$ cat src/rtl/udp_pkg.sv
// Shared UDP transmit definitions: arbiter state encoding, length limits and
// the descriptor payload handed to the UDP engine.
package udp_pkg;

    localparam int unsigned WD_W = 20;

    localparam logic [15:0] MIN_DATA_NUM   = 16'd18;
    localparam logic [15:0] UDP_MAX_BYTES  = 16'd1472;
    localparam logic [7:0]  ETH_IFG_CYCLES = 8'd12;

    typedef enum logic [3:0] {
        S_IDLE  = 4'b0001,
        S_START = 4'b0010,
        S_BUSY  = 4'b0100,
        S_GAP   = 4'b1000
    } arb_state_t;

    typedef struct packed {
        logic [15:0] byte_num;
        logic [31:0] des_ip;
        logic [47:0] des_mac;
    } tx_desc_t;

endpackage

$ cat src/rtl/rr_arbiter.sv
// Combinational round-robin pick: first requester strictly after ptr, wrapping.
module rr_arbiter #(
    parameter int unsigned NCH = 2,
    parameter int unsigned PW  = $clog2(NCH)
) (
    input  logic [NCH-1:0] req,
    input  logic [PW-1:0]  ptr,
    output logic           valid,
    output logic [PW-1:0]  pick
);

    // Walk from farthest to nearest so the nearest requester is the last write.
    always_comb begin
        valid = 1'b0;
        pick  = '0;
        for (int unsigned i = NCH; i > 0; i--) begin
            if (req[(32'(ptr) + i) % NCH]) begin
                valid = 1'b1;
                pick  = PW'((32'(ptr) + i) % NCH);
            end
        end
    end

endmodule

$ cat src/rtl/udp_tx_arb.sv
// Round-robin scheduler sharing one UDP transmit engine between NCH channels,
// with length checking, inter-packet gap and a start-to-done watchdog.
module udp_tx_arb
    import udp_pkg::*;
#(
    parameter int unsigned     NCH         = 2,
    parameter logic [15:0]     MAX_BYTES   = UDP_MAX_BYTES,
    parameter logic [7:0]      IFG_CYCLES  = ETH_IFG_CYCLES,
    parameter logic [WD_W-1:0] TIMEOUT_CYC = 20'd100000
) (
    input  logic              clk,
    input  logic              rst,
    input  logic [NCH-1:0]    ch_req,
    input  logic [16*NCH-1:0] ch_byte_num,
    input  logic [32*NCH-1:0] ch_des_ip,
    input  logic [48*NCH-1:0] ch_des_mac,
    input  logic [8*NCH-1:0]  ch_tx_data,
    output logic [NCH-1:0]    ch_gnt,
    output logic [NCH-1:0]    ch_tx_req,
    output logic [NCH-1:0]    ch_done,
    output logic [NCH-1:0]    ch_err,
    output logic              tx_start_en,
    output logic [15:0]       tx_byte_num,
    output logic [31:0]       des_ip,
    output logic [47:0]       des_mac,
    output logic [7:0]        eng_tx_data,
    input  logic              eng_tx_req,
    input  logic              eng_tx_done,
    output logic              busy
);

    localparam int unsigned PW = $clog2(NCH);

    arb_state_t      state, state_nxt;
    logic [PW-1:0]   rr_ptr, rr_nxt, arb_pick;
    logic            arb_valid;
    logic [NCH-1:0]  gnt_nxt, done_nxt, err_nxt;
    logic            start_nxt, busy_nxt;
    tx_desc_t        desc, desc_nxt;
    logic [WD_W-1:0] wd, wd_nxt;
    logic [7:0]      gap_cnt, gap_nxt;
    logic [15:0]     pick_len;

    rr_arbiter #(.NCH(NCH), .PW(PW)) u_rr (
        .req   (ch_req),
        .ptr   (rr_ptr),
        .valid (arb_valid),
        .pick  (arb_pick)
    );

    assign pick_len    = ch_byte_num[16*32'(arb_pick) +: 16];
    assign tx_byte_num = desc.byte_num;
    assign des_ip      = desc.des_ip;
    assign des_mac     = desc.des_mac;

    // Engine data path follows the held grant combinationally.
    assign ch_tx_req = {NCH{eng_tx_req}} & ch_gnt;

    always_comb begin
        eng_tx_data = '0;
        for (int unsigned i = 0; i < NCH; i++) begin
            eng_tx_data |= ch_tx_data[8*i +: 8] & {8{ch_gnt[i]}};
        end
    end

    always_ff @(posedge clk) begin
        if (rst) begin
            state       <= S_IDLE;
            rr_ptr      <= PW'(NCH - 1);
            ch_gnt      <= '0;
            ch_done     <= '0;
            ch_err      <= '0;
            tx_start_en <= 1'b0;
            busy        <= 1'b0;
            desc        <= '0;
            wd          <= '0;
            gap_cnt     <= '0;
        end else begin
            state       <= state_nxt;
            rr_ptr      <= rr_nxt;
            ch_gnt      <= gnt_nxt;
            ch_done     <= done_nxt;
            ch_err      <= err_nxt;
            tx_start_en <= start_nxt;
            busy        <= busy_nxt;
            desc        <= desc_nxt;
            wd          <= wd_nxt;
            gap_cnt     <= gap_nxt;
        end
    end

    always_comb begin
        state_nxt = state;
        rr_nxt    = rr_ptr;
        gnt_nxt   = ch_gnt;
        done_nxt  = '0;
        err_nxt   = '0;
        start_nxt = 1'b0;
        desc_nxt  = desc;
        wd_nxt    = wd;
        gap_nxt   = gap_cnt;

        unique case (state)
            S_IDLE: begin
                if (arb_valid) begin
                    rr_nxt = arb_pick;
                    if (pick_len == 16'd0 || pick_len > MAX_BYTES) begin
                        err_nxt[arb_pick] = 1'b1;
                    end else begin
                        desc_nxt.byte_num = pick_len;
                        desc_nxt.des_ip   = ch_des_ip[32*32'(arb_pick) +: 32];
                        desc_nxt.des_mac  = ch_des_mac[48*32'(arb_pick) +: 48];
                        gnt_nxt           = NCH'(1) << arb_pick;
                        state_nxt         = S_START;
                    end
                end
            end
            S_START: begin
                start_nxt = 1'b1;
                wd_nxt    = '0;
                state_nxt = S_BUSY;
            end
            S_BUSY: begin
                // A done on the timeout cycle still counts as a completed packet.
                if (eng_tx_done) begin
                    done_nxt  = ch_gnt;
                    gnt_nxt   = '0;
                    gap_nxt   = '0;
                    state_nxt = S_GAP;
                end else if (wd == TIMEOUT_CYC - WD_W'(1)) begin
                    err_nxt   = ch_gnt;
                    gnt_nxt   = '0;
                    gap_nxt   = '0;
                    state_nxt = S_GAP;
                end else if (wd != '1) begin
                    wd_nxt = wd + WD_W'(1);
                end
            end
            S_GAP: begin
                if (9'(gap_cnt) + 9'd1 >= 9'(IFG_CYCLES)) begin
                    state_nxt = S_IDLE;
                end else begin
                    gap_nxt = gap_cnt + 8'd1;
                end
            end
            default: begin
                state_nxt = S_IDLE;
                gnt_nxt   = '0;
            end
        endcase

        busy_nxt = (state_nxt != S_IDLE);
    end

endmodule

$ cat config.mk
export PLATFORM = asap7
export DESIGN_NAME = udp_tx_arb
export DESIGN_NICKNAME = d
export VERILOG_FILES = /design/src/rtl/udp_pkg.sv /design/src/rtl/rr_arbiter.sv /design/src/rtl/udp_tx_arb.sv
export SDC_FILE = /design/constraint.sdc
export NUM_CORES = 1
export LEC_CHECK = 0
export ABC_AREA = 1
export BUFFER_PORTS_ARGS = -buffer_cell BUFx2_ASAP7_75t_R
export CORE_MARGIN = 1.2
export CORE_UTILIZATION = 45
export CORNER = TC
export DETAILED_ROUTE_END_ITERATION = 7
export PLACE_DENSITY = 0.73
export SYNTH_ARGS = -nofsm -noshare
export SYNTH_HDL_FRONTEND = slang
export SYNTH_SLANG_ARGS = --single-unit
$ cat constraint.sdc
# times in ps, capacitances in fF
create_clock -name clk -period 427 [get_ports clk]
set_input_delay 85.4 -clock clk [delete_from_list [all_inputs] [get_ports clk]]
set_output_delay 85.4 -clock clk [all_outputs]
set_load 3 [all_outputs]
==> impl_results.md, run 1 <==
* Status: finished, final reports clean
* Vias in the first global route at around 9700
* Share of post-route cells with drive strength above 1 at 0.428
* DR pass1 iterations at 4
* Worst reg2reg startpoint: rr_ptr
* Die width at 19.2 um
* Top delay family on crit path: simple AND/OR/NAND/NOR gates
* Endpoints failing setup at 0
* Setup ws final at 27.6 ps
* Post-Syn Area per Cell at 0.112 um^2
* Critical-path cell list: INVx1 -> AOI21x1 -> BUFx6f -> NAND2x1 -> NAND2x1 -> NAND2x1 -> NOR2x1 -> NAND2x1 -> NOR2x1 -> AOI21x1 -> BUFx10 -> AND3x1 -> OA21x2
* Pwr Density at 5840 nW/um^2
* Startpoint Class: flop
* Maximum VDD drop at between 0.002 and 0.0025 V
* Clock-pin slew on the worst setup and hold paths at approximately 18 ps
* Netlist cell types at 32
* # rows at 61
* Final WL at a little over 3000 um
* Slowest cell on the critical path: DFFHQNx1
* Total number of yosys warnings at 1
* Antenna cells at 0
* Max-Cap Viols at 0
* Worst skew pair latency at about 86 ps
* Post-layout util at 0.580
* Pre-CTS setup slack at -16.8 ps
* Initial Util at 0.462
* Reg2reg path depth at 13
* Mapped Area at ~130 um^2
* CP Max Fanout at 34
* Tot GR Track Use at 0.0984
* Die area at around 370 um^2
* Final GP Congestion at 0.575
* Hold Crit Start: eng_tx_done
* Async SR Flop Fraction at 0
* Critical path data arrival time at ~470 ps
* Port bufs at 327
* Tcrit/Tclk final at 0.935
* Number of CTS-inserted buffers at 17
* Commonest non-fill, non-tap cell in the layout: BUFx2
* Max Slew Vio Count at 0
* Most frequent cells in the layout: BUFx2 (327), INVx1 (173), NOR2x1 (151)
* Starting DRT DRC Count at around 180
* Syn Inst Count at 1140
* Clk root buf: BUFx4
* WHS Path Cells at 2
* I/O pins at 328
* Core Box Area at ~280 um^2
* Max_slew headroom at 0.410
* CP max stage delay at around 58 ps
* CP endpoint kind: flop
* Yosys reg bits at about 140
* Post-DRT Antenna Nets at 0
* Synth Flop Type: DFFHQNx1
* Total Nets Final at 1690
* Largest net degree at the start of global routing at 88
* Syn_nets at 1354
* Power consumption at 934 uW
* Hold Crit Endpoint: ch_done[1]
* Final TNS setup at 0 ps
* Fin. Hold Viols at 0
* First-pass GRT wire length at roughly 4700 um
* Vias at 10256
* Average wire per standard cell at about 1.9 um
* Most frequent cell on the critical path: NAND2x1
* Max Buffers Root-to-Sink at 2
* CP required at just under 500 ps
* Post-CTS sizing at 0
* Shortest period the worst path allows at about 400 ps
* F_max at 2.50 GHz
* Sequential area share after synthesis at 0.314
* Unrepaired setup endpoints after global routing: no
* CTS H-Tree Depth at 4
* Worst-Margin Slew at 189 ps
* Static leakage at about 0.16 uW
* Dpl hpwl at 2390 um
* Area growth from synthesis to layout at 25.7%
* Critical path type: reg2reg
* DRC Markers at 0
* R2r endpoint: des_mac[30]
* Total clock sinks at between 100 and 150
* GRT overflow at 0
* Die height at 19.2 um
* Worst Skew at ~6.5 ps
* CTS tree: built
* Minimum setup slack among reg-to-reg paths at 28 ps
* Hold WC Path Type: in2reg
* Buf+Inv Stages, Crit Path at 3
* Vias per cell at approximately 6.4
==> cell type report <==
class	instances	area (um^2)
fill	1536	116
multi-input combinational	755	71.9
sequential	137	39.9
timing repair buffer	388	30.1
inverter	177	7.81
tap	122	3.56
clock buffer	17	3.37
clock inverter	15	3.27
==> per-stage QoR <==
step	area (um^2)	hold slack, ps	cells
after detailed placement	153	53.2	1575
after CTS	160	22.7	1607
after global placement	153	52.6	1575
final	160	25.3	1611
after global routing	160	20.9	1611
after floorplan	127	51.4	1140
==> worst max-delay path by stage <==
stage                         start              to  slack, ps  depth (start not counted)
final                        rr_ptr     des_mac[30]         28                         13
after global routing         rr_ptr     des_mac[30]         11                         13
after floorplan           ch_req[1]       des_ip[0]         41                         15
after detailed placement  ch_req[1]  tx_byte_num[3]        -17                         16
after global placement    ch_req[1]  tx_byte_num[3]        -11                         16
after CTS                    rr_ptr  tx_byte_num[2]         20                         15
==> synth_stat cells, types with 2 or more instances <==
| cell type | n | area (um^2) |
|---|---|---|
| OA21x2 | 96 | 9.80 |
| AO21x1 | 88 | 7.70 |
| NAND2x2 | 2 | 0.292 |
| BUFx12f | 10 | 2.62 |
| OR3x1 | 2 | 0.175 |
| XOR2x2 | 9 | 1.44 |
| INVx2 | 3 | 0.175 |
| AND4x1 | 7 | 0.714 |
| BUFx2 | 54 | 3.94 |
| NOR3x1 | 2 | 0.321 |
| AO22x1 | 8 | 1.05 |
| OR4x1 | 3 | 0.306 |
| BUFx6f | 4 | 0.583 |
| AND2x2 | 99 | 8.66 |
| OAI21x1 | 12 | 1.40 |
| OR2x2 | 4 | 0.350 |
| AND3x1 | 106 | 9.27 |
| AOI21x1 | 35 | 4.08 |
| DFFHQNx1 | 137 | 39.9 |
| AOI22x1 | 3 | 0.437 |
| NAND2x1 | 108 | 9.45 |
| INVx1 | 174 | 7.61 |
| NAND3x1 | 15 | 2.41 |
| NOR2x1 | 151 | 13.2 |
==> sequential cells by signal (all words and copies together), names as in the netlist <==
signal,flops
busy,1
ch_done,2
ch_err,2
ch_gnt,2
des_ip,32
des_mac,48
gap_cnt,8
rr_ptr,1
state,4
tx_byte_num,16
tx_start_en,1
wd,20
==> power breakdown <==
group          switching, uW  internal (uW)
logic                   77.6           82.9
registers               2.24            385
clock network            195            191
==> cell families (layout without fill, tap and decap cells) <==
| kind of cell | Yosys count | in the layout | share of synthesized area |
|---|---|---|---|
| AND/OR/NAND/NOR | 501 | 501 | 0.357 |
| buffers and inverters | 248 | 597 | 0.121 |
| XOR/XNOR | 9 | 9 | 0.0113 |
| flip-flops | 137 | 137 | 0.314 |
| AO/OA/AOI/OAI | 245 | 245 | 0.197 |
==> timing repair <==
item	in CTS	in global routing
setup buffers	0	4
hold endpoints to repair	0	0
hold buffers	0	0
setup endpoints to repair	0	1
==> layer usage <==
metal  track usage  share of wire  up-vias  wire [um]
M1               -              -     4261          -
M2           0.226           0.39     5175       1200
M3           0.184           0.44      649       1350
M4          0.0396           0.11      171        331
M5          0.0351          0.057        0        173
M6               0              0        0          0
M7               0              0        -          0
No activity file was read; power rests on OpenSTA's default activity.
==> run 2: changes to the inputs <==
--- a/config.mk
+++ b/config.mk
@@ -11,7 +11,7 @@
 export CORE_UTILIZATION = 45
 export CORNER = TC
 export DETAILED_ROUTE_END_ITERATION = 7
-export PLACE_DENSITY = 0.73
+export PLACE_DENSITY = 0.8
 export SYNTH_ARGS = -nofsm -noshare
 export SYNTH_HDL_FRONTEND = slang
 export SYNTH_SLANG_ARGS = --single-unit
==> impl_results.md, run 2 (synthesis results as in run 1) <==
* Post-CTS Setup Bufs at 0
* Die height at between 15 and 20 um
* Static leakage at between 0.15 and 0.2 uW
* Critical path data arrival time at 471 ps
* Hold Crit Endpoint: ch_done[1]
* # hold bufs at CTS at 0
* Vias per cell at 6.44
* Largest net degree at the start of global routing at 88
* Final Instance Area at 158 um^2
* Final WL at about 3000 um
* Setup ws final at ~28 ps
* Vias in the first global route at between 9000 and 10000
* Dpl hpwl at about 2400 um
* Total Nets Final at around 1700
* Hold WC Path Type: in2reg
* Shortest period the worst path allows at around 400 ps
* Power consumption at a little under 1000 uW
* Initial Util at 0.462
* Core Box Area at ~280 um^2
* Worst-Margin Slew at roughly 220 ps
* I/O pins at 328
* Tcrit/Tclk final at 0.935
* Share of post-route cells with drive strength above 1 at 0.422
* Startpoint Class: flop
* Reg2reg path depth at 14
* GRT overflow at 0
* Minimum setup slack among reg-to-reg paths at approximately 28 ps
* Vias at a little over 10000
* R2r endpoint: des_ip[21]
* Number of CTS-inserted buffers at 17
* WHS Path Cells at 2
* Max_slew headroom at 0.298
* Tot GR Track Use at 0.0966
* F_max at around 2.5 GHz
* Clk root buf: BUFx4
* Die width at between 15 and 20 um
* M3 routed WL at roughly 1400 um
* Most frequent cell on the critical path: NAND2x1
* Worst Skew at roughly 6.5 ps
* First-pass GRT wire length at ~4700 um
* Final hold slack at 25.2 ps
* CTS tree: built
* Max-Cap Viols at 0
* Post-layout util at 0.574
* Endpoints failing setup at 0
* M2 wire length at about 1100 um
* Max reg flops at 48
* Critical path type: reg2reg
* Final GP Congestion at between 0.5 and 0.6
* Unrepaired setup endpoints after global routing: no
* # rows at 61
* DR pass1 iterations at 3
* Total clock sinks at about 140
* Crit. Startpoint: rr_ptr
* CP endpoint kind: flop
* Commonest non-fill, non-tap cell in the layout: BUFx2
* DRC Markers at 0
* Die area at approximately 370 um^2
* Port bufs at roughly 330
* Post-DRT Antenna Nets at 0
* Antenna cells at 0
* Starting DRT DRC Count at 221
* Max Buffers Root-to-Sink at 2
* Maximum VDD drop at 0.00270 V
* Pre-CTS setup slack at -8.12 ps
* Clock-pin slew on the worst setup and hold paths at 17 ps
* Worst skew pair latency at roughly 85 ps
* Fillcell total at between 1000 and 1500
* CP Max Fanout at 16
* Slowest cell on the critical path: DFFHQNx1
* Placed cell area at between 150 and 200 um^2
* Max Slew Vio Count at 0
* CP required at approximately 500 ps
* Critical-path cell list: INVx1 -> AOI21x1 -> BUFx6f -> NAND2x1 -> NAND2x1 -> NAND2x1 -> NOR2x1 -> NAND2x1 -> NOR2x1 -> OAI21x1 -> NOR2x2 -> BUFx3 -> NOR2x1 -> OA21x2
* Status: finished, final reports clean
* Average wire per standard cell at 1.88 um
* Post-CTS sizing at 0
* Most frequent cells in the layout: BUFx2 (327), INVx1 (173), NOR2x1 (151)
* Pwr Density at about 6100 nW/um^2
* Area growth from synthesis to layout at 24.4%
* CTS H-Tree Depth at 4
* Worst reg2reg startpoint: rr_ptr
* Hold Crit Start: eng_tx_done
* Fin. Hold Viols at 0
* CP max stage delay at about 60 ps
* DR WL M4 at between 300 and 400 um
## run 2: how the worst max path moves through the flow
stage | to | slack (ps) | cells after the start
finish | des_ip[21] | 28 | 14
global route | des_ip[21] | 8 | 14
CTS | des_ip[21] | 30 | 14
detailed placement | des_ip[9] | -8 | 15
global placement | des_mac[36] | -2 | 15
floorplan | des_ip[0] | 41 | 15
## run 2: power by group
part           total [uW]  switching, uW  internal [uW]  leakage [uW]
Combinational         157           76.6           80.7         0.117
Clock                 428            194            234       0.00866
Sequential            387           2.26            385        0.0300
## run 2: worst max-delay path: cells and delay by family, from the launching register on
kind / cells / cell delay, ps
simple gates: 8 / 155
buf+inv: 3 / 96
compound gates: 3 / 64
flops: 1 / 60
## run 2: layout make-up
cell class	instances	area, um^2	share of cell area
Timing Repair Buffer	372	28.4	0.179
Tap cell	122	3.56	0.0225
Clock buffer	19	4.24	0.0268
Sequential cell	137	39.9	0.252
Inverter	177	7.80	0.0493
Clock inverter	13	2.49	0.0157
Multi-Input combinational cell	755	71.9	0.454
## run 2: routing by layer
metal | vias to the layer above | GRT usage | share of wire
M5 | 0 | 0.0288 | 0.051
M2 | 5228 | 0.214 | 0.38
M1 | 4229 | - | -
M6 | 0 | 0 | 0
M7 | - | 0 | 0
M3 | 646 | 0.190 | 0.45
M4 | 167 | 0.0402 | 0.11
## run 2: per-stage QoR
step	instances	setup TNS (ps)
finish	1595	0
global route	1595	0
CTS	1595	0
detailed placement	1563	-360
global placement	1563	-20.7
floorplan	1140	0
==> run 3: changes to the inputs <==
--- a/config.mk
+++ b/config.mk
@@ -6,12 +6,12 @@
 export NUM_CORES = 1
 export LEC_CHECK = 0
 export ABC_AREA = 1
-export BUFFER_PORTS_ARGS = -buffer_cell BUFx2_ASAP7_75t_R
-export CORE_MARGIN = 1.2
 export CORE_UTILIZATION = 45
 export CORNER = TC
 export DETAILED_ROUTE_END_ITERATION = 7
-export PLACE_DENSITY = 0.8
+export DONT_BUFFER_PORTS = 1
+export HOLD_SLACK_MARGIN = 8.0
+export PLACE_DENSITY = 0.69
 export SYNTH_ARGS = -nofsm -noshare
 export SYNTH_HDL_FRONTEND = slang
 export SYNTH_SLANG_ARGS = --single-unit
==> impl_results.md, run 3 (synthesis results as in run 1) <==
* Status: finished, final reports clean
* Final Instance Area at roughly 130 um^2
* Post-CTS Setup Bufs at 0
* Max-Cap Viols at 0
* Final TNS setup at 0 ps
* Placed cell area at about 130 um^2
* Setup ws final at approximately 23 ps
* # rows at 61
* # placed instances at around 1200
* Slowest cell on the critical path: DFFHQNx1
* Max Slew Vio Count at 0
* Starting DRT DRC Count at approximately 110
* WHS Path Cells at 2
* Unrepaired setup endpoints after global routing: no
* Shortest period the worst path allows at slightly above 400 ps
* Dpl hpwl at between 2000 and 2500 um
* Most frequent cells in the layout: INVx1 (173), NOR2x1 (151), DFFHQNx1 (137)
* Static leakage at 0.126 uW
* Area growth from synthesis to layout at 4.87%
* Critical path type: reg2reg
* CP required at 496 ps
* Vias per cell at 7.00
* Hold WC Path Type: in2reg
* Power consumption at between 900 and 1000 uW
* DR pass1 iterations at 4
* Hold Crit Endpoint: ch_err[0]
* Most frequent cell on the critical path: NAND2x1
* Post-CTS sizing at 0
* Hold Crit Start: eng_tx_done
* CP endpoint kind: flop
* CP Max Fanout at 19
* Commonest non-fill, non-tap cell in the layout: INVx1
* Clk root buf: BUFx4
* # hold bufs at CTS at 3
* Grt M4 use at 0.0387
* Minimum setup slack among reg-to-reg paths at 23 ps
* Clock-pin slew on the worst setup and hold paths at roughly 17 ps
* DR WL M4 at between 200 and 300 um
* Max Buffers Root-to-Sink at 2
* Crit. Startpoint: rr_ptr
* DRC Markers at 0
* Final WL at 2730 um
* Pre-CTS setup slack at roughly 9.5 ps
* Pwr Density at 7090 nW/um^2
* Initial Util at 0.462
* Antenna cells at 0
* Die area at between 300 and 400 um^2
* Critical-path cell list: INVx1 -> AOI21x1 -> BUFx6f -> NAND2x1 -> NAND2x1 -> NAND2x1 -> NOR2x1 -> NAND2x1 -> NOR2x1 -> OAI21x1 -> NOR2x2 -> BUFx6f -> NOR2x1 -> OA21x2
* Port bufs at 0
* Startpoint Class: flop
* Vias at 8816
* Die height at between 15 and 20 um
* M2 global-route usage at 0.211
* First-pass GRT wire length at approximately 4300 um
* Post-DRT Antenna Nets at 0
* Average wire per standard cell at approximately 2.2 um
* CP max stage delay at 59 ps
* Fin. Hold Viols at 0
* Worst-Margin Slew at 224 ps
* Buf+Inv Stages, Crit Path at 3
* Number of CTS-inserted buffers at 17
* Top delay family on crit path: simple AND/OR/NAND/NOR gates
* F_max at 2.48 GHz
* Tcrit/Tclk final at 0.946
* Max_slew headroom at 0.300
* M2 wire length at 1110 um
* Core Box Area at around 280 um^2
* R2r endpoint: des_mac[13]
* Tot GR Track Use at 0.0915
* Final non-filler cell total at ~1300
* I/O pins at 328
* CTS H-Tree Depth at 4
* Worst Skew at 5.58 ps
* Worst skew pair latency at 84 ps
* Max reg flops at 48
* Worst reg2reg startpoint: rr_ptr
* Share of post-route cells with drive strength above 1 at 0.251
* Final GP Congestion at around 0.56
* Vias in the first global route at ~8500
* CTS tree: built
* GRT overflow at 0
* Largest net degree at the start of global routing at 70
* GRT busiest layer: M2
* Die width at 18.8 um
* Critical path data arrival time at roughly 470 ps
* M3 routed WL at roughly 1200 um
* Total Nets Final at 1338
* Endpoints failing setup at 0
* Reg2reg path depth at 14
* Maximum VDD drop at around 0.0025 V
* M3 Resource Use GR at 0.168
* Total clock sinks at between 100 and 150
run 3: final cells by class:
| type | instances | area [um^2] |
|---|---|---|
| Timing Repair Buffer | 36 | 3.95 |
| Clock buffer | 24 | 5.37 |
| Clock inverter | 8 | 0.977 |
| Inverter | 177 | 7.80 |
| Multi-Input combinational cell | 755 | 71.9 |
| Fill cell | 1399 | 142 |
| Sequential cell | 137 | 39.9 |
| Tap cell | 122 | 3.56 |
run 3: stage by stage:
| stage | util | hold WS, ps |
|---|---|---|
| floorplan | - | 51.4 |
| global placement | 0.460 | 52.7 |
| detailed placement | 0.460 | 53.4 |
| CTS | 0.484 | 8.70 |
| global route | 0.484 | 8.91 |
| finish | 0.484 | 13.3 |
run 3: worst max-delay path by stage:
| stage | end | slack, ps | cells past startpoint |
|---|---|---|---|
| 6_report | des_mac[13] | 23 | 14 |
| 5_1_grt | des_mac[13] | 2 | 14 |
| 4_1_cts | des_mac[16] | 25 | 14 |
| 3_5_place_dp | des_mac[22] | 10 | 14 |
| 3_3_place_gp | des_mac[13] | 15 | 14 |
| 2_1_floorplan | des_ip[0] | 41 | 15 |
run 3: worst register-to-register path, stage by stage, from the launching register on:
cell	delay, ps
DFFHQNx1	59
INVx1	20
AOI21x1	24
BUFx6f	33
NAND2x1	18
NAND2x1	17
NAND2x1	24
NOR2x1	22
NAND2x1	19
NOR2x1	13
OAI21x1	22
NOR2x2	31
BUFx6f	40
NOR2x1	26
OA21x2	23
run 3: power breakdown:
group / switching (uW) / internal (uW) / leakage (uW) / total (uW)
clock network: 168 / 275 / 0.00910 / 444
logic: 65.2 / 48.9 / 0.0874 / 114
registers: 2.30 / 386 / 0.0300 / 389
total: 236 / 710 / 0.126 / 946
run 3: layer usage:
metal | vias up | share of wire
M1 | 3557 | -
M2 | 4517 | 0.41
M3 | 578 | 0.44
M4 | 164 | 0.11
M5 | 0 | 0.048
M6 | 0 | 0
M7 | - | 0
